`config.mk`:
```
export PLATFORM = ihp-sg13g2
export DESIGN_NAME = usb_rx_line_frontend
export DESIGN_NICKNAME = d
export VERILOG_FILES = /design/src/rtl/usb_rx_pkg.sv /design/src/rtl/nrzi_line_decoder.sv /design/src/rtl/usb_rx_line_frontend.sv
export SDC_FILE = /design/constraint.sdc
export NUM_CORES = 1
export LEC_CHECK = 0
export ABC_AREA = 1
export BUFFER_PORTS_ARGS = -buffer_cell sg13g2_buf_2
export CAP_MARGIN = 20
export CORE_MARGIN = 22
export CORE_UTILIZATION = 45
export CTS_CLUSTER_SIZE = 5
export DETAILED_ROUTE_END_ITERATION = 7
export GPL_TIMING_DRIVEN = 0
export PLACE_DENSITY = 0.66
export SLEW_MARGIN = 15
export SYNTH_ARGS = -nofsm -noshare
export SYNTH_HDL_FRONTEND = slang
export SYNTH_SLANG_ARGS = --single-unit
```
`constraint.sdc`:
```
create_clock -name clk -period 1.15 [get_ports clk]
set_input_delay 0.1725 -clock clk [delete_from_list [all_inputs] [get_ports clk]]
set_output_delay 0.1725 -clock clk [all_outputs]
set_load 0.01 [all_outputs]
```
`src/rtl/usb_rx_pkg.sv`:
```
// Shared types and constants for the USB receive line front end.
package usb_rx_pkg;

    typedef enum logic [1:0] {
        LINE_J,
        LINE_K,
        LINE_SE0,
        LINE_SE1
    } line_t;

    typedef enum logic [2:0] {
        ST_IDLE,
        ST_SYNC,
        ST_DATA,
        ST_EOP1,
        ST_EOP2,
        ST_ERR
    } rx_state_t;

    localparam int unsigned SYNC_ZEROS = 7;
    localparam int unsigned STUFF_RUN  = 6;

    // Classify one D+/D- sample into a line state.
    function automatic line_t classify(input logic dp, input logic dm);
        line_t l;
        unique case ({dp, dm})
            2'b10:   l = LINE_J;
            2'b01:   l = LINE_K;
            2'b00:   l = LINE_SE0;
            default: l = LINE_SE1;
        endcase
        return l;
    endfunction

endpackage

```
`src/rtl/nrzi_line_decoder.sv`:
```
// Line classification and NRZI decode against the last J/K level seen.
module nrzi_line_decoder
    import usb_rx_pkg::*;
(
    input  logic  clk,
    input  logic  rst,
    input  logic  bit_en,
    input  logic  dp,
    input  logic  dm,
    input  logic  load_j,
    output line_t line_c,
    output logic  dec_bit_c
);

    logic prev_level;   // 1 = J, 0 = K

    assign line_c    = classify(dp, dm);
    assign dec_bit_c = (dp == prev_level);

    // Tracks every J/K sample, including SYNC and stuffed bits.
    always_ff @(posedge clk or posedge rst) begin
        if (rst) begin
            prev_level <= 1'b1;
        end else if (bit_en) begin
            if (load_j) begin
                prev_level <= 1'b1;
            end else if (line_c == LINE_J || line_c == LINE_K) begin
                prev_level <= dp;
            end
        end
    end

endmodule

```
`src/rtl/usb_rx_line_frontend.sv`:
```
// USB receive front end: SYNC check, NRZI decode, destuffing, EOP detect and
// a qualified serial stream (inb/recving/pause) for the packet decoder.
module usb_rx_line_frontend
    import usb_rx_pkg::*;
#(
    parameter int unsigned MAX_BITS = 88,
    parameter int unsigned IDLE_J   = 8
) (
    input  logic clk,
    input  logic rst,
    input  logic bit_en,
    input  logic dp,
    input  logic dm,
    output logic inb,
    output logic recving,
    output logic pause,
    output logic eop,
    output logic rx_err
);

    localparam int unsigned ZERO_CW = 4;
    localparam int unsigned ONES_CW = 3;
    localparam int unsigned BIT_CW  = $clog2(MAX_BITS + 1);
    localparam int unsigned J_CW    = $clog2(IDLE_J + 1);

    rx_state_t            state, state_nx;
    logic [ZERO_CW-1:0]   zero_cnt, zero_nx;
    logic [ONES_CW-1:0]   ones_cnt, ones_nx;
    logic [BIT_CW-1:0]    bit_cnt, bit_nx;
    logic [J_CW-1:0]      j_cnt, j_nx;
    logic                 inb_nx, recving_nx, pause_nx, eop_nx, err_nx;
    logic                 load_j_c;
    line_t                line_c;
    logic                 dec_bit_c;
    logic                 is_jk_c;

    nrzi_line_decoder u_nrzi (
        .clk       (clk),
        .rst       (rst),
        .bit_en    (bit_en),
        .dp        (dp),
        .dm        (dm),
        .load_j    (load_j_c),
        .line_c    (line_c),
        .dec_bit_c (dec_bit_c)
    );

    assign is_jk_c = (line_c == LINE_J) || (line_c == LINE_K);

    // State, counters and registered outputs.
    always_ff @(posedge clk or posedge rst) begin
        if (rst) begin
            state    <= ST_IDLE;
            zero_cnt <= '0;
            ones_cnt <= '0;
            bit_cnt  <= '0;
            j_cnt    <= '0;
            inb      <= 1'b0;
            recving  <= 1'b0;
            pause    <= 1'b1;
            eop      <= 1'b0;
            rx_err   <= 1'b0;
        end else begin
            state    <= state_nx;
            zero_cnt <= zero_nx;
            ones_cnt <= ones_nx;
            bit_cnt  <= bit_nx;
            j_cnt    <= j_nx;
            inb      <= inb_nx;
            recving  <= recving_nx;
            pause    <= pause_nx;
            eop      <= eop_nx;
            rx_err   <= err_nx;
        end
    end

    // Next state and next outputs; nothing moves without bit_en.
    always_comb begin
        logic to_err;
        state_nx   = state;
        zero_nx    = zero_cnt;
        ones_nx    = ones_cnt;
        bit_nx     = bit_cnt;
        j_nx       = j_cnt;
        inb_nx     = inb;
        recving_nx = recving;
        pause_nx   = 1'b1;
        eop_nx     = 1'b0;
        err_nx     = 1'b0;
        load_j_c   = 1'b0;
        to_err     = 1'b0;

        if (bit_en) begin
            unique case (state)
                ST_IDLE: begin
                    if (line_c == LINE_K) begin
                        state_nx = ST_SYNC;
                        zero_nx  = ZERO_CW'(1);
                    end
                end
                ST_SYNC: begin
                    if (!is_jk_c) begin
                        to_err = 1'b1;
                    end else if (!dec_bit_c) begin
                        if (zero_cnt == ZERO_CW'(SYNC_ZEROS)) to_err = 1'b1;
                        else zero_nx = zero_cnt + ZERO_CW'(1);
                    end else if (zero_cnt == ZERO_CW'(SYNC_ZEROS)) begin
                        // SYNC's closing 1 starts the ones run but is not forwarded.
                        state_nx = ST_DATA;
                        ones_nx  = ONES_CW'(1);
                        bit_nx   = '0;
                    end else begin
                        to_err = 1'b1;
                    end
                end
                ST_DATA: begin
                    if (line_c == LINE_SE0) begin
                        state_nx   = ST_EOP1;
                        recving_nx = 1'b0;
                    end else if (line_c == LINE_SE1) begin
                        to_err = 1'b1;
                    end else if (ones_cnt == ONES_CW'(STUFF_RUN)) begin
                        if (dec_bit_c) to_err = 1'b1;
                        else ones_nx = '0;
                    end else if (bit_cnt == BIT_CW'(MAX_BITS)) begin
                        to_err = 1'b1;
                    end else begin
                        inb_nx     = dec_bit_c;
                        pause_nx   = 1'b0;
                        recving_nx = 1'b1;
                        bit_nx     = bit_cnt + BIT_CW'(1);
                        ones_nx    = dec_bit_c ? ones_cnt + ONES_CW'(1) : '0;
                    end
                end
                ST_EOP1: begin
                    if (line_c == LINE_SE0) state_nx = ST_EOP2;
                    else to_err = 1'b1;
                end
                ST_EOP2: begin
                    if (line_c == LINE_J) begin
                        state_nx = ST_IDLE;
                        eop_nx   = 1'b1;
                        load_j_c = 1'b1;
                    end else begin
                        to_err = 1'b1;
                    end
                end
                ST_ERR: begin
                    if (line_c == LINE_J) begin
                        if (j_cnt == J_CW'(IDLE_J - 1)) begin
                            state_nx = ST_IDLE;
                            j_nx     = '0;
                            load_j_c = 1'b1;
                        end else begin
                            j_nx = j_cnt + J_CW'(1);
                        end
                    end else begin
                        j_nx = '0;
                    end
                end
                default: state_nx = ST_IDLE;
            endcase

            if (to_err) begin
                state_nx   = ST_ERR;
                err_nx     = 1'b1;
                recving_nx = 1'b0;
                j_nx       = '0;
            end
        end
    end

endmodule

```
---- Yosys cells after proc, flatten, opt, wreduce, memory -nomap -nowiden ----
Cells that the tools add are included.
word-level totals
  flip-flop bits (word level) ............. 27
  word-level logic and storage cells ...... 149
  output and inout bits ................... 5
operators by class
  muxes and demuxes ....................... 74
  bitwise gates (word level) .............. 4
  add/sub/neg operators ................... 4
  equal/unequal tests ..................... 39
  reductions and logical operators ........ 17
operators by type and width
  kind                                                                      count
  3-bit 2-to-1 mux                                                          19
  7-bit 2-to-1 mux                                                          7
  1-bit 2-to-1 mux                                                          33
  3-bit inequality test (second input constant)                             11
  4-bit 2-to-1 mux                                                          8
  2-bit inequality test (second input constant)                             10
  3-bit one-hot mux with 6 select lines                                     1
  9-bit AND reduction                                                       2
  7-bit one-hot mux with 2 select lines                                     1
  6-bit AND reduction                                                       2
  10-bit AND reduction                                                      1
  2-bit nonzero test                                                        5
  3-bit == test (second input constant)                                     3
  3-bit by 2-bit inequality test with 1-bit output (second input constant)  3
  4-bit by 1-bit adder with 4-bit output (second input constant)            2
  4-bit by 3-bit == test with 1-bit output (second input constant)          2
  4-bit one-hot mux with 2 select lines                                     1
  7-bit by 1-bit adder with 7-bit output (second input constant)            1
  7-bit == test (second input constant)                                     1
  2-bit == test (second input constant)                                     3
  3-bit by 2-bit == test with 1-bit output (second input constant)          2
  2-bit one-hot mux with 3 select lines                                     1
  3-bit one-hot mux with 2 select lines                                     1
  5-bit AND reduction                                                       1
  other kinds (11)                                                          17

---- Longest topological paths before layout ----
Gate-level depths: netlist of the first run.
  depth after elaboration ................. 9
  gate-level depth with buffers ........... 14

---- Cells and area by module ----
From an unflattened synthesis of the first run, not the netlist that was laid out.
unflattened totals
  cell total of the unflattened synthesis .. 228
  area, all modules ....................... 3006.4 um^2
modules (own cells, without submodules)
  module                cells an instance  instances  seq. area each (um^2)  area each (um^2)
  usb_rx_line_frontend  214                1          1273.7                 2844.9
  nrzi_line_decoder     14                 1          49.0                   161.5

---- Least setup slack after synthesis of the first run ----
OpenSTA, ideal clock, no wires.
  kind .................................... reg2reg
  from .................................... register state[2]
  to ...................................... register bit_cnt[2]
  library setup time ...................... 0.127 ns
  path slack .............................. -0.068 ns
  period minus slack after synthesis ...... 1.218 ns
  stages on the path, launching flop included .. 12
  arrival ................................. 1.091 ns
  path through ............................ dfrbpq_1 nor2_2 nand2_2 nor2_1 nor2_1 nor3_1 nor2b_2 and2_1 buf_2 buf_8 nand3_1 o21ai_1
on the way
  longest elaborated chain between the ends .. 3
  elaborated cells between the ends (all ways) .. 12
  classes of those cells .................. 9 x eq/ne; 1 x mux; 2 x reduce/logical
ends and longest elaborated chain
  element                                                                                                      line                        text
  start, declared                                                                                              usb_rx_line_frontend.sv:26  rx_state_t state, state_nx;
  start signal, assigned                                                                                       usb_rx_line_frontend.sv:64  state <= state_nx;
  3-bit by 2-bit == test with 1-bit output / 3-bit by 1-bit == test with 1-bit output (equally long branches)  usb_rx_line_frontend.sv:94  unique case (state)
  2-bit inequality test (no line) / 2-bit nonzero test (equally long branches)                                 n/a
  9-bit AND reduction (no line)                                                                                n/a
  end signal, assigned                                                                                         usb_rx_line_frontend.sv:67  bit_cnt <= bit_nx;
  end, declared                                                                                                usb_rx_line_frontend.sv:29  logic [BIT_CW-1:0] bit_cnt, bit_nx;
Parallel ways exist; a longest one is shown, timed or not.
A chain may end at the register's enable or synchronous reset.

---- Worst setup path in the final report of the first run ----
  from .................................... register state[2]
  to ...................................... register ones_cnt[2]
on the way
  longest elaborated chain between the ends .. 3
  elaborated cells between the ends (all ways) .. 12
  classes of those cells .................. 9 x eq/ne; 1 x mux; 2 x reduce/logical
ends and longest elaborated chain
  element                                                                                                      line                        text
  3-bit by 2-bit == test with 1-bit output / 3-bit by 1-bit == test with 1-bit output (equally long branches)  usb_rx_line_frontend.sv:94
  3-bit inequality test (no line) (tied with other cells)                                                      n/a
  9-bit AND reduction (no line)                                                                                n/a
  end signal, assigned                                                                                         usb_rx_line_frontend.sv:66  ones_cnt <= ones_nx;
  end, declared                                                                                                usb_rx_line_frontend.sv:28  logic [ONES_CW-1:0] ones_cnt, ones_nx;
Parallel ways exist; a longest one is shown, timed or not.

==> flow_summary.html, run 1 <==
<table>
<tr><th>Metric</th><th>Value</th></tr>
<tr><th colspan="2">GRT</th></tr>
<tr><td>Via count of the first global-routing pass</td><td>1472</td></tr>
<tr><td>Maximum number of pins on one net before global-route repair</td><td>9</td></tr>
<tr><td>Total global routing track utilization</td><td>4.72%</td></tr>
<tr><td>Total congestion overflow after global routing</td><td>0</td></tr>
<tr><td>Global-route wire length before repair</td><td>8270 um</td></tr>
<tr><td>Number of antenna violations at the first check in global routing</td><td>0</td></tr>
<tr><th colspan="2">Routing</th></tr>
<tr><td>Residual antenna-violating net count after detailed routing</td><td>0</td></tr>
<tr><td>DR pass1 iterations</td><td>4</td></tr>
<tr><td>Number of remaining DRC errors</td><td>0</td></tr>
<tr><td>Via count of the routed design</td><td>1471</td></tr>
<tr><td>Routed len/inst</td><td>19.1 um</td></tr>
<tr><td>1st-iter DRT viols</td><td>55</td></tr>
<tr><td>Wire length reported by the detailed router</td><td>5010 um</td></tr>
<tr><td>Detail-routed via count per cell</td><td>5.59</td></tr>
<tr><th colspan="2">Clock network</th></tr>
<tr><td>Latest clock arrival within the worst-skew pair</td><td>0.20 ns</td></tr>
<tr><td>Deepest clock path buffer count</td><td>2</td></tr>
<tr><td>CTS tree</td><td>built</td></tr>
<tr><td>H-tree depth</td><td>2</td></tr>
<tr><td>TritonCTS Buffers</td><td>5</td></tr>
<tr><td>CTS Root Cell</td><td>sg13g2_buf_4</td></tr>
<tr><td>Clock-pin slew on the worst setup and hold paths</td><td>0.06 ns</td></tr>
<tr><td>Total number of clock tree sinks</td><td>27</td></tr>
<tr><th colspan="2">Worst setup path</th></tr>
<tr><td>Maximum fanout along the worst path</td><td>4</td></tr>
<tr><td>Critical Path Start Type</td><td>register</td></tr>
<tr><td>Crit-path slowest cell</td><td>sg13g2_dfrbpq_2</td></tr>
<tr><td>Cell occurring most often along the worst timing path</td><td>sg13g2_nor2_2</td></tr>
<tr><td>Worst path arrival time</td><td>1.38 ns</td></tr>
<tr><td>Endpoint kind of the worst setup timing path</td><td>register</td></tr>
<tr><td>Buffers &amp; Inverters on Critical Path</td><td>3</td></tr>
<tr><td>Req. time, crit path</td><td>1.23 ns</td></tr>
<tr><td>Worst setup slack for register-to-register paths</td><td>-0.15 ns</td></tr>
<tr><td>Worst setup path class</td><td>register to register</td></tr>
<tr><td>Delay of the slowest cell on the worst path</td><td>0.22 ns</td></tr>
<tr><td>Origin of the critical flop-to-flop path</td><td>state[2]$_DFFE_PP0P_</td></tr>
<tr><td>Start point of the critical path</td><td>state[2]$_DFFE_PP0P_</td></tr>
<tr><td>Gate family responsible for the most delay along the worst path</td><td>simple AND/OR/NAND/NOR gates</td></tr>
<tr><td>Chain of cells forming the critical path</td><td>nor2_2 -&gt; nand2_2 -&gt; buf_4 -&gt; buf_8 -&gt; nor2_2 -&gt; nor3_2 -&gt; nor2b_2 -&gt; buf_1 -&gt; nand2_2 -&gt; nor2_2 -&gt; and2_2 -&gt; nor2_2 -&gt; nor2_1</td></tr>
<tr><th colspan="2">Floorplan</th></tr>
<tr><td>Initial Utilization</td><td>47.0%</td></tr>
<tr><td>Core area</td><td>5910 um2</td></tr>
<tr><td>Count of pins on the block boundary</td><td>10</td></tr>
<tr><td>Die Span Y</td><td>123 um</td></tr>
<tr><td>Die ar.</td><td>15000 um2</td></tr>
<tr><td>Count of standard-cell rows</td><td>20</td></tr>
<tr><td>Tapcell count</td><td>0</td></tr>
<tr><td>Width of the die</td><td>123 um</td></tr>
<tr><th colspan="2">Placement</th></tr>
<tr><td>I/O Buffers</td><td>9</td></tr>
<tr><td>Sum of net half-perimeters after detailed placement</td><td>3270 um</td></tr>
<tr><td>Global placement routability congestion</td><td>0.494</td></tr>
<tr><td>Placed Area</td><td>2910 um2</td></tr>
<tr><td>Minimum setup slack after placement</td><td>-0.383 ns</td></tr>
<tr><th colspan="2">Outcome</th></tr>
<tr><td>Outcome</td><td>complete, but fails checks</td></tr>
<tr><td>Failing checks</td><td>negative setup slack</td></tr>
<tr><th colspan="2">Timing</th></tr>
<tr><td>Setup repair after global routing missed its margin</td><td>true</td></tr>
<tr><td>Hold WS</td><td>0.185 ns</td></tr>
<tr><td>Final setup fails</td><td>20</td></tr>
<tr><td>Slack of the critical path</td><td>-0.149 ns</td></tr>
<tr><td>Headroom to the max-slew limit</td><td>90.3%</td></tr>
<tr><td>Number of max-fanout violations in the final report</td><td>0</td></tr>
<tr><td>Fin. Hold Viols</td><td>0</td></tr>
<tr><td>Fin. max-slew vios</td><td>0</td></tr>
<tr><td>Setup Skew</td><td>0.00887 ns</td></tr>
<tr><td>Post-layout min period</td><td>1.30 ns</td></tr>
<tr><td>Final worst-path cycle share</td><td>113%</td></tr>
<tr><td>FMAX</td><td>0.770 GHz</td></tr>
<tr><td>Worst Max-Slew Pin Slew</td><td>0.244 ns</td></tr>
<tr><th colspan="2">Layout</th></tr>
<tr><td>Commonest cells after routing, fill and taps aside</td><td>35 x sg13g2_buf_1, 32 x sg13g2_inv_1, 22 x sg13g2_dfrbpq_1</td></tr>
<tr><td>Leading cell type in the layout, fill and taps excluded</td><td>sg13g2_buf_1</td></tr>
<tr><td>Total of fill cells in the finished design</td><td>325</td></tr>
<tr><td>Design Area, Final</td><td>3520 um2</td></tr>
<tr><td>Fraction of final layout cells sized beyond drive strength 1</td><td>30.8%</td></tr>
<tr><td>Number of nets in the layout</td><td>267</td></tr>
<tr><td>Area taken by multi-input logic gates</td><td>1350 um2</td></tr>
<tr><td>Antenna Cells</td><td>0</td></tr>
<tr><td>Fraction of the core area covered by cells at the end of the flow</td><td>59.5%</td></tr>
<tr><td>Register Area</td><td>1330 um2</td></tr>
<tr><td>Syn-to-layout area delta</td><td>26.6%</td></tr>
<tr><th colspan="2">Min path</th></tr>
<tr><td>Worst hold path type</td><td>primary input to register</td></tr>
<tr><td>Launch instance of the worst min-delay path</td><td>bit_en</td></tr>
<tr><th colspan="2">Synthesis</th></tr>
<tr><td>Count of cell types in the netlist</td><td>25</td></tr>
<tr><td>Syn Std Cell Area</td><td>2780 um2</td></tr>
<tr><td>Number of standard cells after synthesis</td><td>203</td></tr>
<tr><td>Register area share after synthesis</td><td>47.6%</td></tr>
<tr><td>Synth warnings</td><td>1</td></tr>
<tr><td>#FFs+latches synth</td><td>27</td></tr>
<tr><td>Synthesized net count</td><td>208</td></tr>
<tr><td>Mean instance size in the synthesized netlist</td><td>13.7 um2</td></tr>
<tr><th colspan="2">Power and ir drop</th></tr>
<tr><td>Pwr Density</td><td>1040 nW/um2</td></tr>
<tr><td>Leakage component of the power</td><td>169 nW</td></tr>
<tr><td>Max IR drop VDD</td><td>7240 uV</td></tr>
<tr><th colspan="2">Flow run</th></tr>
<tr><td>Maximum Capacitance Violations</td><td>0</td></tr>
</table>
layout make-up:
cell class / instances / share of cell area (%)
Sequential cell: 27 / 37.8
Timing Repair Buffer: 53 / 14.5
Clock inverter: 1 / 0.155
Clock buffer: 7 / 2.47
Buffer: 1 / 0.670
Inverter: 36 / 6.03
Multi-Input combinational cell: 138 / 38.3
sequential cells by signal, summed over array words and instances, names as in the netlist:
register and count:
bit_cnt 7, eop 1, inb 1, j_cnt 4, ones_cnt 3, pause 1
recving 1, rx_err 1, state 3, u_nrzi.prev_level 1, zero_cnt 4
kinds of logic after synthesis:
family | count (synthesis) | synth area share, %
AO/OA/AOI/OAI | 32 | 10.7
flip-flops | 27 | 47.6
XOR/XNOR | 3 | 1.57
AND/OR/NAND/NOR | 102 | 31.1
buffers and inverters | 38 | 8.41
multiplexers | 1 | 0.652
path summary, 6_finish.rpt:
kind                                      endpoint  cells after the start
setup reg to reg           ones_cnt[2]$_DFFE_PP0P_                     13
setup / recovery           ones_cnt[2]$_DFFE_PP0P_                     13
hold / removal                    rx_err$_DFF_PP0_                      3
min in group asynchronous      recving$_DFFE_PP0P_                      3
hold reg to reg               j_cnt[3]$_DFFE_PP0P_                      2
max in group asynchronous   bit_cnt[4]$_DFFE_PP0P_                      4
per-layer routing:
metal	routed length [um]	part of all wire (%)	vias up	track usage, %
Metal5	0	0	-	0
Metal4	216	4.3	0	0.369
Metal3	2090	42	41	7.34
Metal2	2710	54	643	11.8
Metal1	-	-	787	-
cell usage after synthesis:
| cell | number | area [um2] |
|---|---|---|
| sg13g2_nor2b_1 | 1 | 9.07 |
| sg13g2_buf_8 | 1 | 23.6 |
| sg13g2_nor3_2 | 2 | 32.7 |
| sg13g2_nand2b_1 | 3 | 27.2 |
| sg13g2_nand2_1 | 28 | 203 |
| sg13g2_nand4_1 | 2 | 21.8 |
| sg13g2_xnor2_1 | 2 | 29.0 |
| sg13g2_nor3_1 | 9 | 81.6 |
| sg13g2_a21oi_2 | 1 | 14.5 |
| sg13g2_inv_2 | 3 | 21.8 |
| sg13g2_and2_1 | 2 | 18.1 |
| sg13g2_nand2_2 | 6 | 65.3 |
| sg13g2_nor2_1 | 28 | 203 |
| sg13g2_xor2_1 | 1 | 14.5 |
| sg13g2_inv_1 | 33 | 180 |
| sg13g2_a21oi_1 | 13 | 118 |
| sg13g2_dfrbpq_1 | 27 | 1320 |
| sg13g2_nand3_1 | 16 | 145 |
| sg13g2_and3_1 | 1 | 12.7 |
| sg13g2_buf_2 | 1 | 9.07 |
| sg13g2_nor2_2 | 3 | 32.7 |
| sg13g2_mux2_1 | 1 | 18.1 |
| sg13g2_a22oi_1 | 1 | 10.8 |
| sg13g2_nor2b_2 | 1 | 12.7 |
| sg13g2_o21ai_1 | 17 | 154 |
through the flow:
step	total power, mW	setup TNS [ns]	cells
2_1_floorplan	2.56	-0.126	203
3_3_place_gp	2.77	-3.61	212
3_5_place_dp	2.79	-4.56	217
4_1_cts	3.50	-0.698	258
5_1_grt	3.86	-3.41	263
6_report	3.65	-1.70	263
repair_timing:
item / 4_1_cts / 5_1_grt
hold buffers: 0 / 0
cloned: 0 / 0
setup buffers: 38 / 9
endpoints found under the setup margin: 24 / 25
gates resized for setup: 28 / 23
pin swaps: 17 / 17
worst register-to-register path: stages, from the launching register on:
cell and delay [ns]:
sg13g2_dfrbpq_2 0.22, sg13g2_nor2_2 0.05, sg13g2_nand2_2 0.05, sg13g2_buf_4 0.10, sg13g2_buf_8 0.07, sg13g2_nor2_2 0.04
sg13g2_nor3_2 0.09, sg13g2_nor2b_2 0.13, sg13g2_buf_1 0.09, sg13g2_nand2_2 0.07, sg13g2_nor2_2 0.07, sg13g2_and2_2 0.12
sg13g2_nor2_2 0.03, sg13g2_nor2_1 0.05
report_power, final:
| group | total, mW | switching [mW] | internal [mW] |
|---|---|---|---|
| registers | 1.87 | 0.134 | 1.74 |
| logic | 1.38 | 0.752 | 0.631 |
| clock network | 0.397 | 0.213 | 0.183 |
| total | 3.65 | 1.10 | 2.55 |
No activity file was read; power rests on OpenSTA's default activity.
==> inputs of run 2 (changes only) <==
--- a/config.mk
+++ b/config.mk
@@ -10,6 +10,7 @@
 export CAP_MARGIN = 20
 export CORE_MARGIN = 22
 export CORE_UTILIZATION = 45
+export CTS_BUF_LIST = sg13g2_buf_16
 export CTS_CLUSTER_SIZE = 5
 export DETAILED_ROUTE_END_ITERATION = 7
 export GPL_TIMING_DRIVEN = 0
==> flow_summary.html, run 2 (synthesized netlist as in run 1, its figures left out) <==
<table>
<tr><th>Metric</th><th>Value</th></tr>
<tr><th colspan="2">Worst setup path</th></tr>
<tr><td>Cell count of the worst reg-to-reg path</td><td>10 (-3)</td></tr>
<tr><td>Crit-path slowest cell</td><td>sg13g2_dfrbpq_2</td></tr>
<tr><td>Req. time, crit path</td><td>1.15 ns (-0.08 ns)</td></tr>
<tr><td>Worst setup path class</td><td>register to register</td></tr>
<tr><td>Endpoint kind of the worst setup timing path</td><td>register</td></tr>
<tr><td>Chain of cells forming the critical path</td><td>inv_4 -&gt; nor3_2 -&gt; buf_2 -&gt; nand2_2 -&gt; nand3_1 -&gt; nor2b_2 -&gt; and2_2 -&gt; buf_8 -&gt; buf_16 -&gt; o21ai_1</td></tr>
<tr><td>Maximum fanout along the worst path</td><td>8 (+4)</td></tr>
<tr><td>Origin of the critical flop-to-flop path</td><td>state[0]$_DFFE_PP0P_</td></tr>
<tr><td>Reg-to-reg critical path endpoint</td><td>bit_cnt[0]$_DFFE_PP0P_</td></tr>
<tr><td>Worst path arrival time</td><td>1.25 ns (-0.13 ns)</td></tr>
<tr><td>Worst setup slack for register-to-register paths</td><td>-0.1 ns (+0.05 ns)</td></tr>
<tr><td>Critical Path Start Type</td><td>register</td></tr>
<tr><td>Delay of the slowest cell on the worst path</td><td>0.20 ns (-0.02 ns)</td></tr>
<tr><td>Start point of the critical path</td><td>state[0]$_DFFE_PP0P_</td></tr>
<tr><th colspan="2">Layout</th></tr>
<tr><td>Commonest cells after routing, fill and taps aside</td><td>34 x sg13g2_inv_1, 26 x sg13g2_buf_1, 23 x sg13g2_dfrbpq_1</td></tr>
<tr><td>Number of flip-flops in the largest register</td><td>7 (unchanged)</td></tr>
<tr><td>Total of fill cells in the finished design</td><td>312 (-4.0%)</td></tr>
<tr><td>Leading cell type in the layout, fill and taps excluded</td><td>sg13g2_inv_1</td></tr>
<tr><td>Number of nets in the layout</td><td>258 (-3.4%)</td></tr>
<tr><td>Antenna Cells</td><td>0 (unchanged)</td></tr>
<tr><td>Fraction of final layout cells sized beyond drive strength 1</td><td>29.9% (-0.88 points)</td></tr>
<tr><td>Syn-to-layout area delta</td><td>29.4%</td></tr>
<tr><td>Largest registers</td><td>bit_cnt (7), j_cnt (4), zero_cnt (4)</td></tr>
<tr><td>Register bank with the most flops</td><td>bit_cnt</td></tr>
<tr><th colspan="2">Clock network</th></tr>
<tr><td>Number of buffers added to fix hold violations after cts</td><td>0 (unchanged)</td></tr>
<tr><td>Total number of clock tree sinks</td><td>27 (unchanged)</td></tr>
<tr><td>Clock-pin slew on the worst setup and hold paths</td><td>0.02 ns (-0.04 ns)</td></tr>
<tr><td>CTS Root Cell</td><td>sg13g2_buf_16</td></tr>
<tr><td>Latest clock arrival within the worst-skew pair</td><td>0.14 ns (-0.06 ns)</td></tr>
<tr><td>H-tree depth</td><td>2 (unchanged)</td></tr>
<tr><td>TritonCTS Buffers</td><td>5 (unchanged)</td></tr>
<tr><td>CTS tree</td><td>built</td></tr>
<tr><td>Deepest clock path buffer count</td><td>2 (unchanged)</td></tr>
<tr><th colspan="2">Timing</th></tr>
<tr><td>Final setup fails</td><td>21 (+5.0%)</td></tr>
<tr><td>Fin. max-slew vios</td><td>0 (unchanged)</td></tr>
<tr><td>Hold WS</td><td>0.249 ns (+0.0643 ns)</td></tr>
<tr><td>Headroom to the max-slew limit</td><td>90.2% (-0.11 points)</td></tr>
<tr><td>Slack of the critical path</td><td>-0.0988 ns (+0.0500 ns)</td></tr>
<tr><td>Number of max-fanout violations in the final report</td><td>0 (unchanged)</td></tr>
<tr><td>FMAX</td><td>0.801 GHz (+4.0%)</td></tr>
<tr><td>Fin. Hold Viols</td><td>0 (unchanged)</td></tr>
<tr><td>Setup TNS</td><td>-1.46 ns (+0.242 ns)</td></tr>
<tr><td>Setup Skew</td><td>0.00159 ns (-0.00728 ns)</td></tr>
<tr><td>Worst Max-Slew Pin Slew</td><td>0.247 ns (+0.00271 ns)</td></tr>
<tr><td>Setup repair after global routing missed its margin</td><td>true</td></tr>
<tr><td>Final worst-path cycle share</td><td>109% (-4.4 points)</td></tr>
<tr><td>Post-layout min period</td><td>1.25 ns (-0.0500 ns)</td></tr>
<tr><th colspan="2">Power and ir drop</th></tr>
<tr><td>Sequential share of power</td><td>45.5% (-5.8 points)</td></tr>
<tr><td>Comb pwr share</td><td>32.3% (-5.6 points)</td></tr>
<tr><td>Max IR drop VDD</td><td>8610 uV (+19%)</td></tr>
<tr><td>Leakage component of the power</td><td>170 nW (+0.66%)</td></tr>
<tr><td>Overall Power</td><td>4.14 mW (+13%)</td></tr>
<tr><td>Pwr Density</td><td>1150 nW/um2 (+11%)</td></tr>
<tr><td>Net load switching power</td><td>1.14 mW (+4.1%)</td></tr>
<tr><td>Fraction of power spent switching nets</td><td>27.7% (-2.4 points)</td></tr>
<tr><td>Share of power burned in the clock network</td><td>22.2% (+11 points)</td></tr>
<tr><td>Cell-internal power</td><td>2.99 mW (+17%)</td></tr>
<tr><th colspan="2">Placement</th></tr>
<tr><td>Sum of net half-perimeters after detailed placement</td><td>3270 um (unchanged)</td></tr>
<tr><td>Global placement routability congestion</td><td>0.494 (unchanged)</td></tr>
<tr><td>I/O Buffers</td><td>9 (unchanged)</td></tr>
<tr><td>Minimum setup slack after placement</td><td>-0.383 ns (unchanged)</td></tr>
<tr><th colspan="2">Floorplan</th></tr>
<tr><td>Initial Utilization</td><td>47.0% (unchanged)</td></tr>
<tr><td>Die Span Y</td><td>123 um (unchanged)</td></tr>
<tr><td>Width of the die</td><td>123 um (unchanged)</td></tr>
<tr><td>Die ar.</td><td>15000 um2 (unchanged)</td></tr>
<tr><td>Tapcell count</td><td>0 (unchanged)</td></tr>
<tr><td>Core area</td><td>5910 um2 (unchanged)</td></tr>
<tr><td>Count of standard-cell rows</td><td>20 (unchanged)</td></tr>
<tr><td>Count of pins on the block boundary</td><td>10 (unchanged)</td></tr>
<tr><th colspan="2">Outcome</th></tr>
<tr><td>Outcome</td><td>complete, but fails checks</td></tr>
<tr><td>Failing checks</td><td>negative setup slack</td></tr>
<tr><th colspan="2">Min path</th></tr>
<tr><td>Destination of the worst hold path</td><td>rx_err$_DFF_PP0_</td></tr>
<tr><td>Worst hold path type</td><td>primary input to register</td></tr>
<tr><td>Launch instance of the worst min-delay path</td><td>bit_en</td></tr>
<tr><td>Hold Path Cell Cnt</td><td>3 (unchanged)</td></tr>
<tr><th colspan="2">GRT</th></tr>
<tr><td>Total congestion overflow after global routing</td><td>0 (unchanged)</td></tr>
<tr><td>Number of antenna violations at the first check in global routing</td><td>0 (unchanged)</td></tr>
<tr><td>Total global routing track utilization</td><td>4.63% (-0.093 points)</td></tr>
<tr><td>Via count of the first global-routing pass</td><td>1444 (-1.9%)</td></tr>
<tr><td>Maximum number of pins on one net before global-route repair</td><td>9 (unchanged)</td></tr>
<tr><td>Global-route wire length before repair</td><td>8080 um (-2.3%)</td></tr>
<tr><th colspan="2">Routing</th></tr>
<tr><td>Routed len/inst</td><td>19.3 um (+1.0%)</td></tr>
<tr><td>Number of remaining DRC errors</td><td>0 (unchanged)</td></tr>
<tr><td>Residual antenna-violating net count after detailed routing</td><td>0 (unchanged)</td></tr>
<tr><td>1st-iter DRT viols</td><td>102 (+85%)</td></tr>
<tr><td>Wire length reported by the detailed router</td><td>4890 um (-2.4%)</td></tr>
<tr><td>Via count of the routed design</td><td>1455 (-1.1%)</td></tr>
<tr><td>Detail-routed via count per cell</td><td>5.73 (+2.4%)</td></tr>
<tr><td>DR pass1 iterations</td><td>4 (unchanged)</td></tr>
<tr><th colspan="2">Flow run</th></tr>
<tr><td>Maximum Capacitance Violations</td><td>0 (unchanged)</td></tr>
</table>
[run 2: stage by stage]
step | utilization, % | area [um2] | cells
after floorplan | - | 2790 | 203
after global routing | 60.9 | 3600 | 254
after detailed placement | 49.2 | 2910 | 217
final | 60.9 | 3600 | 254
after CTS | 57.5 | 3400 | 247
after global placement | 48.6 | 2870 | 212
[run 2: area by class of cell]
| type | count | area, um2 | share of cell area, % |
|---|---|---|---|
| plain buffers | 1 | 23.6 | 0.655 |
| clock buffers | 5 | 227 | 6.30 |
| clock inverters | 3 | 16.3 | 0.454 |
| inverters | 36 | 212 | 5.90 |
| multi-input cells | 138 | 1340 | 37.2 |
| flip-flops and latches | 27 | 1330 | 36.9 |
| repair buffers | 44 | 452 | 12.6 |
[run 2: critical path, delay by kind of cell (launching register included)]
| kind | cells | cell delay, ns |
|---|---|---|
| and+or+nand+nor | 5 | 0.47 |
| buffers and inverters | 4 | 0.35 |
| DFF | 1 | 0.20 |
| AOI/OAI and AO/OA | 1 | 0.09 |
[run 2: worst max-delay path by stage]
stage               slack [ns]                       to  cells after the start
global placement         -0.34     j_cnt[0]$_DFFE_PP0P_                     10
CTS                      -0.07   bit_cnt[2]$_DFFE_PP0P_                     11
detailed placement       -0.38   bit_cnt[4]$_DFFE_PP0P_                     11
finish                    -0.1   bit_cnt[0]$_DFFE_PP0P_                     10
floorplan                -0.02   bit_cnt[2]$_DFFE_PP0P_                     10
global route             -0.19  ones_cnt[2]$_DFFE_PP0P_                     12
[run 2: power by group through the flow]
stage | registers [mW] | logic, mW | clock network [mW]
floorplan | 1.87 | 0.697 | 0
global placement | 1.88 | 0.888 | 0
detailed placement | 1.89 | 0.901 | 0
CTS | 1.88 | 1.12 | 0.937
global route | 1.91 | 1.48 | 0.974
finish | 1.88 | 1.34 | 0.919
[run 2: layer usage]
metal | up-vias | wire, um | global-route usage (%)
Metal5 | - | 0 | 0
Metal4 | 0 | 236 | 0
Metal3 | 35 | 2070 | 7.36
Metal2 | 644 | 2590 | 11.7
Metal1 | 776 | - | -
[run 2: timing repair]
| item | in CTS | in global routing |
|---|---|---|
| cloned | 0 | 0 |
| pin swaps | 13 | 16 |
| resized for setup | 20 | 29 |
| setup buffers | 24 | 8 |
| endpoints found under the setup margin | 24 | 24 |
==> inputs of run 3 (changes only) <==
--- a/config.mk
+++ b/config.mk
@@ -15,6 +15,7 @@
 export DETAILED_ROUTE_END_ITERATION = 7
 export GPL_TIMING_DRIVEN = 0
 export PLACE_DENSITY = 0.66
+export REMOVE_ABC_BUFFERS = 1
 export SLEW_MARGIN = 15
 export SYNTH_ARGS = -nofsm -noshare
 export SYNTH_HDL_FRONTEND = slang
==> flow_summary.html, run 3 (synthesized netlist as in run 1, its figures left out) <==
<table>
<tr><th>Metric</th><th>Value</th></tr>
<tr><th colspan="2">Routing</th></tr>
<tr><td>Wire length reported by the detailed router</td><td>5280 um (+8.0%)</td></tr>
<tr><td>Residual antenna-violating net count after detailed routing</td><td>0 (unchanged)</td></tr>
<tr><td>DR pass1 iterations</td><td>4 (unchanged)</td></tr>
<tr><td>Routed len/inst</td><td>19.9 um (+3.5%)</td></tr>
<tr><td>Detail-routed via count per cell</td><td>5.61 (-2.1%)</td></tr>
<tr><td>Number of remaining DRC errors</td><td>0 (unchanged)</td></tr>
<tr><td>1st-iter DRT viols</td><td>109 (+6.9%)</td></tr>
<tr><td>Via count of the routed design</td><td>1486 (+2.1%)</td></tr>
<tr><th colspan="2">Placement</th></tr>
<tr><td>Sum of net half-perimeters after detailed placement</td><td>3190 um (-2.4%)</td></tr>
<tr><td>Placed Area</td><td>2870 um2 (-1.2%)</td></tr>
<tr><td>I/O Buffers</td><td>9 (unchanged)</td></tr>
<tr><td>Global placement routability congestion</td><td>0.493 (-0.16%)</td></tr>
<tr><td>Minimum setup slack after placement</td><td>-0.488 ns (-0.106 ns)</td></tr>
<tr><th colspan="2">Power and ir drop</th></tr>
<tr><td>Net load switching power</td><td>1.15 mW (+0.36%)</td></tr>
<tr><td>Sequential share of power</td><td>45.6% (about the same)</td></tr>
<tr><td>Fraction of power spent switching nets</td><td>27.7% (about the same)</td></tr>
<tr><td>Overall Power</td><td>4.15 mW (+0.32%)</td></tr>
<tr><td>Pwr Density</td><td>1130 nW/um2 (-1.4%)</td></tr>
<tr><td>Comb pwr share</td><td>32.6% (+0.3 points)</td></tr>
<tr><td>Max IR drop VDD</td><td>9570 uV (+11%)</td></tr>
<tr><td>Cell-internal power</td><td>3.00 mW (+0.30%)</td></tr>
<tr><td>Share of power burned in the clock network</td><td>21.8% (-0.4 points)</td></tr>
<tr><td>Leakage component of the power</td><td>164 nW (-3.6%)</td></tr>
<tr><th colspan="2">Floorplan</th></tr>
<tr><td>Count of standard-cell rows</td><td>20 (unchanged)</td></tr>
<tr><td>Width of the die</td><td>123 um (unchanged)</td></tr>
<tr><td>Die ar.</td><td>15000 um2 (unchanged)</td></tr>
<tr><td>Core area</td><td>5910 um2 (unchanged)</td></tr>
<tr><td>Die Span Y</td><td>123 um (unchanged)</td></tr>
<tr><td>Count of pins on the block boundary</td><td>10 (unchanged)</td></tr>
<tr><td>Tapcell count</td><td>0 (unchanged)</td></tr>
<tr><td>Initial Utilization</td><td>47.0% (unchanged)</td></tr>
<tr><th colspan="2">Layout</th></tr>
<tr><td>Design Area, Final</td><td>3660 um2 (+1.7%)</td></tr>
<tr><td>Largest registers</td><td>bit_cnt (7), j_cnt (4), zero_cnt (4)</td></tr>
<tr><td>Syn-to-layout area delta</td><td>31.6%</td></tr>
<tr><td>Number of nets in the layout</td><td>271 (+5.0%)</td></tr>
<tr><td>Fraction of final layout cells sized beyond drive strength 1</td><td>30.6% (+0.64 points)</td></tr>
<tr><td>Commonest cells after routing, fill and taps aside</td><td>34 x sg13g2_buf_1, 30 x sg13g2_inv_1, 22 x sg13g2_dfrbpq_1</td></tr>
<tr><td>Fraction of the core area covered by cells at the end of the flow</td><td>61.9% (+1.0 points)</td></tr>
<tr><td>Register bank with the most flops</td><td>bit_cnt</td></tr>
<tr><td>Number of flip-flops in the largest register</td><td>7 (unchanged)</td></tr>
<tr><td>Leading cell type in the layout, fill and taps excluded</td><td>sg13g2_buf_1</td></tr>
<tr><td>Antenna Cells</td><td>0 (unchanged)</td></tr>
<tr><th colspan="2">Clock network</th></tr>
<tr><td>Latest clock arrival within the worst-skew pair</td><td>0.14 ns (about the same)</td></tr>
<tr><td>TritonCTS Buffers</td><td>5 (unchanged)</td></tr>
<tr><td>H-tree depth</td><td>2 (unchanged)</td></tr>
<tr><td>CTS Root Cell</td><td>sg13g2_buf_16</td></tr>
<tr><td>CTS tree</td><td>built</td></tr>
<tr><td>Number of buffers added to fix hold violations after cts</td><td>0 (unchanged)</td></tr>
<tr><td>Total number of clock tree sinks</td><td>27 (unchanged)</td></tr>
<tr><td>Clock-pin slew on the worst setup and hold paths</td><td>0.02 ns (about the same)</td></tr>
<tr><td>Deepest clock path buffer count</td><td>2 (unchanged)</td></tr>
<tr><th colspan="2">Worst setup path</th></tr>
<tr><td>Worst path arrival time</td><td>1.27 ns (+0.02 ns)</td></tr>
<tr><td>Maximum fanout along the worst path</td><td>7 (-1)</td></tr>
<tr><td>Cell count of the worst reg-to-reg path</td><td>10 (unchanged)</td></tr>
<tr><td>Req. time, crit path</td><td>1.15 ns (about the same)</td></tr>
<tr><td>Critical Path Start Type</td><td>register</td></tr>
<tr><td>Worst setup slack for register-to-register paths</td><td>-0.11 ns (-0.02 ns)</td></tr>
<tr><td>Reg-to-reg critical path endpoint</td><td>bit_cnt[1]$_DFFE_PP0P_</td></tr>
<tr><td>Origin of the critical flop-to-flop path</td><td>state[2]$_DFFE_PP0P_</td></tr>
<tr><td>Worst setup path class</td><td>register to register</td></tr>
<tr><td>Endpoint kind of the worst setup timing path</td><td>register</td></tr>
<tr><th colspan="2">Outcome</th></tr>
<tr><td>Outcome</td><td>complete, but fails checks</td></tr>
<tr><td>Failing checks</td><td>negative setup slack</td></tr>
<tr><th colspan="2">GRT</th></tr>
<tr><td>Maximum number of pins on one net before global-route repair</td><td>9 (unchanged)</td></tr>
<tr><td>Global-route wire length before repair</td><td>8410 um (+4.1%)</td></tr>
<tr><td>Total congestion overflow after global routing</td><td>0 (unchanged)</td></tr>
<tr><td>Number of antenna violations at the first check in global routing</td><td>0 (unchanged)</td></tr>
<tr><td>Via count of the first global-routing pass</td><td>1448 (+0.28%)</td></tr>
<tr><td>Total global routing track utilization</td><td>4.89% (+0.27 points)</td></tr>
<tr><th colspan="2">Min path</th></tr>
<tr><td>Hold Path Cell Cnt</td><td>2 (-1)</td></tr>
<tr><td>Worst hold path type</td><td>register to register</td></tr>
<tr><td>Launch instance of the worst min-delay path</td><td>j_cnt[3]$_DFFE_PP0P_</td></tr>
<tr><td>Destination of the worst hold path</td><td>j_cnt[3]$_DFFE_PP0P_</td></tr>
<tr><th colspan="2">Timing</th></tr>
<tr><td>FMAX</td><td>0.791 GHz (-1.2%)</td></tr>
<tr><td>Slack of the critical path</td><td>-0.114 ns (-0.0153 ns)</td></tr>
<tr><td>Final worst-path cycle share</td><td>110% (+1.3 points)</td></tr>
<tr><td>Fin. max-slew vios</td><td>0 (unchanged)</td></tr>
<tr><td>Setup TNS</td><td>-1.03 ns (+0.423 ns)</td></tr>
<tr><td>Setup repair after global routing missed its margin</td><td>true</td></tr>
<tr><td>Post-layout min period</td><td>1.26 ns (+0.0153 ns)</td></tr>
<tr><td>Final setup fails</td><td>16 (-24%)</td></tr>
<tr><td>Worst Max-Slew Pin Slew</td><td>0.230 ns (-0.0166 ns)</td></tr>
<tr><td>Setup Skew</td><td>0.00178 ns (+0.000181 ns)</td></tr>
<tr><td>Fin. Hold Viols</td><td>0 (unchanged)</td></tr>
<tr><td>Number of max-fanout violations in the final report</td><td>0 (unchanged)</td></tr>
<tr><td>Headroom to the max-slew limit</td><td>90.8% (+0.66 points)</td></tr>
<tr><th colspan="2">Flow run</th></tr>
<tr><td>Maximum Capacitance Violations</td><td>0 (unchanged)</td></tr>
</table>
## run 3: power by group through the flow
| stage | logic [mW] | registers, mW | clock network [mW] |
|---|---|---|---|
| floorplan | 0.670 | 1.86 | 0 |
| global placement | 0.850 | 1.87 | 0 |
| detailed placement | 0.872 | 1.88 | 0 |
| CTS | 1.14 | 1.89 | 0.917 |
| global route | 1.52 | 1.92 | 0.945 |
| finish | 1.35 | 1.89 | 0.905 |
## run 3: worst max-delay path: stages, from the launching register on
cell and delay, ns:
sg13g2_dfrbpq_2 0.20, sg13g2_nor2_2 0.08, sg13g2_nand2_2 0.09, sg13g2_nor2_2 0.09, sg13g2_nor2_2 0.04, sg13g2_nor3_2 0.08
sg13g2_nor2b_2 0.14, sg13g2_and2_2 0.16, sg13g2_buf_8 0.10, sg13g2_nand4_1 0.09, sg13g2_o21ai_1 0.06
## run 3: worst max-delay path by stage
stage                               startpoint                endpoint  slack (ns)  cells past startpoint
after floorplan           state[2]$_DFFE_PP0P_  bit_cnt[1]$_DFFE_PP0P_        -0.1                      9
after global placement    state[2]$_DFFE_PP0P_  bit_cnt[1]$_DFFE_PP0P_       -0.34                      9
after detailed placement  state[2]$_DFFE_PP0P_  bit_cnt[1]$_DFFE_PP0P_       -0.49                     11
after CTS                 state[0]$_DFFE_PP0P_    j_cnt[0]$_DFFE_PP0P_       -0.06                     11
after global routing      state[0]$_DFFE_PP0P_  bit_cnt[1]$_DFFE_PP0P_       -0.20                     10
final                     state[2]$_DFFE_PP0P_  bit_cnt[1]$_DFFE_PP0P_       -0.11                     10
## run 3: what timing repair did
item	4_1_cts	5_1_grt
endpoints found under the setup margin	22	24
pin swaps	10	14
setup buffers	29	19
endpoints found under the hold margin	0	0
resized for setup	30	26
## run 3: layout make-up
type                       instances  area (um2)
fill                             322        2250
clock inverter                     1        5.44
multi-input combinational        138        1330
sequential                        27        1330
clock buffer                       5         227
inverter                          36         223
timing repair buffer              58         543
## run 3: metrics by stage
| step | std cells | hold slack [ns] |
|---|---|---|
| after floorplan | 201 | 0.255 |
| after global placement | 210 | 0.269 |
| after detailed placement | 216 | 0.273 |
| after CTS | 250 | 0.279 |
| after global routing | 265 | 0.283 |
| final | 265 | 0.278 |
## run 3: routing by layer
metal	vias up	track usage [%]	routed length [um]
Metal3	45	7.41	2150
Metal5	-	0	0
Metal1	794	-	-
Metal4	0	0	264
Metal2	647	12.9	2870
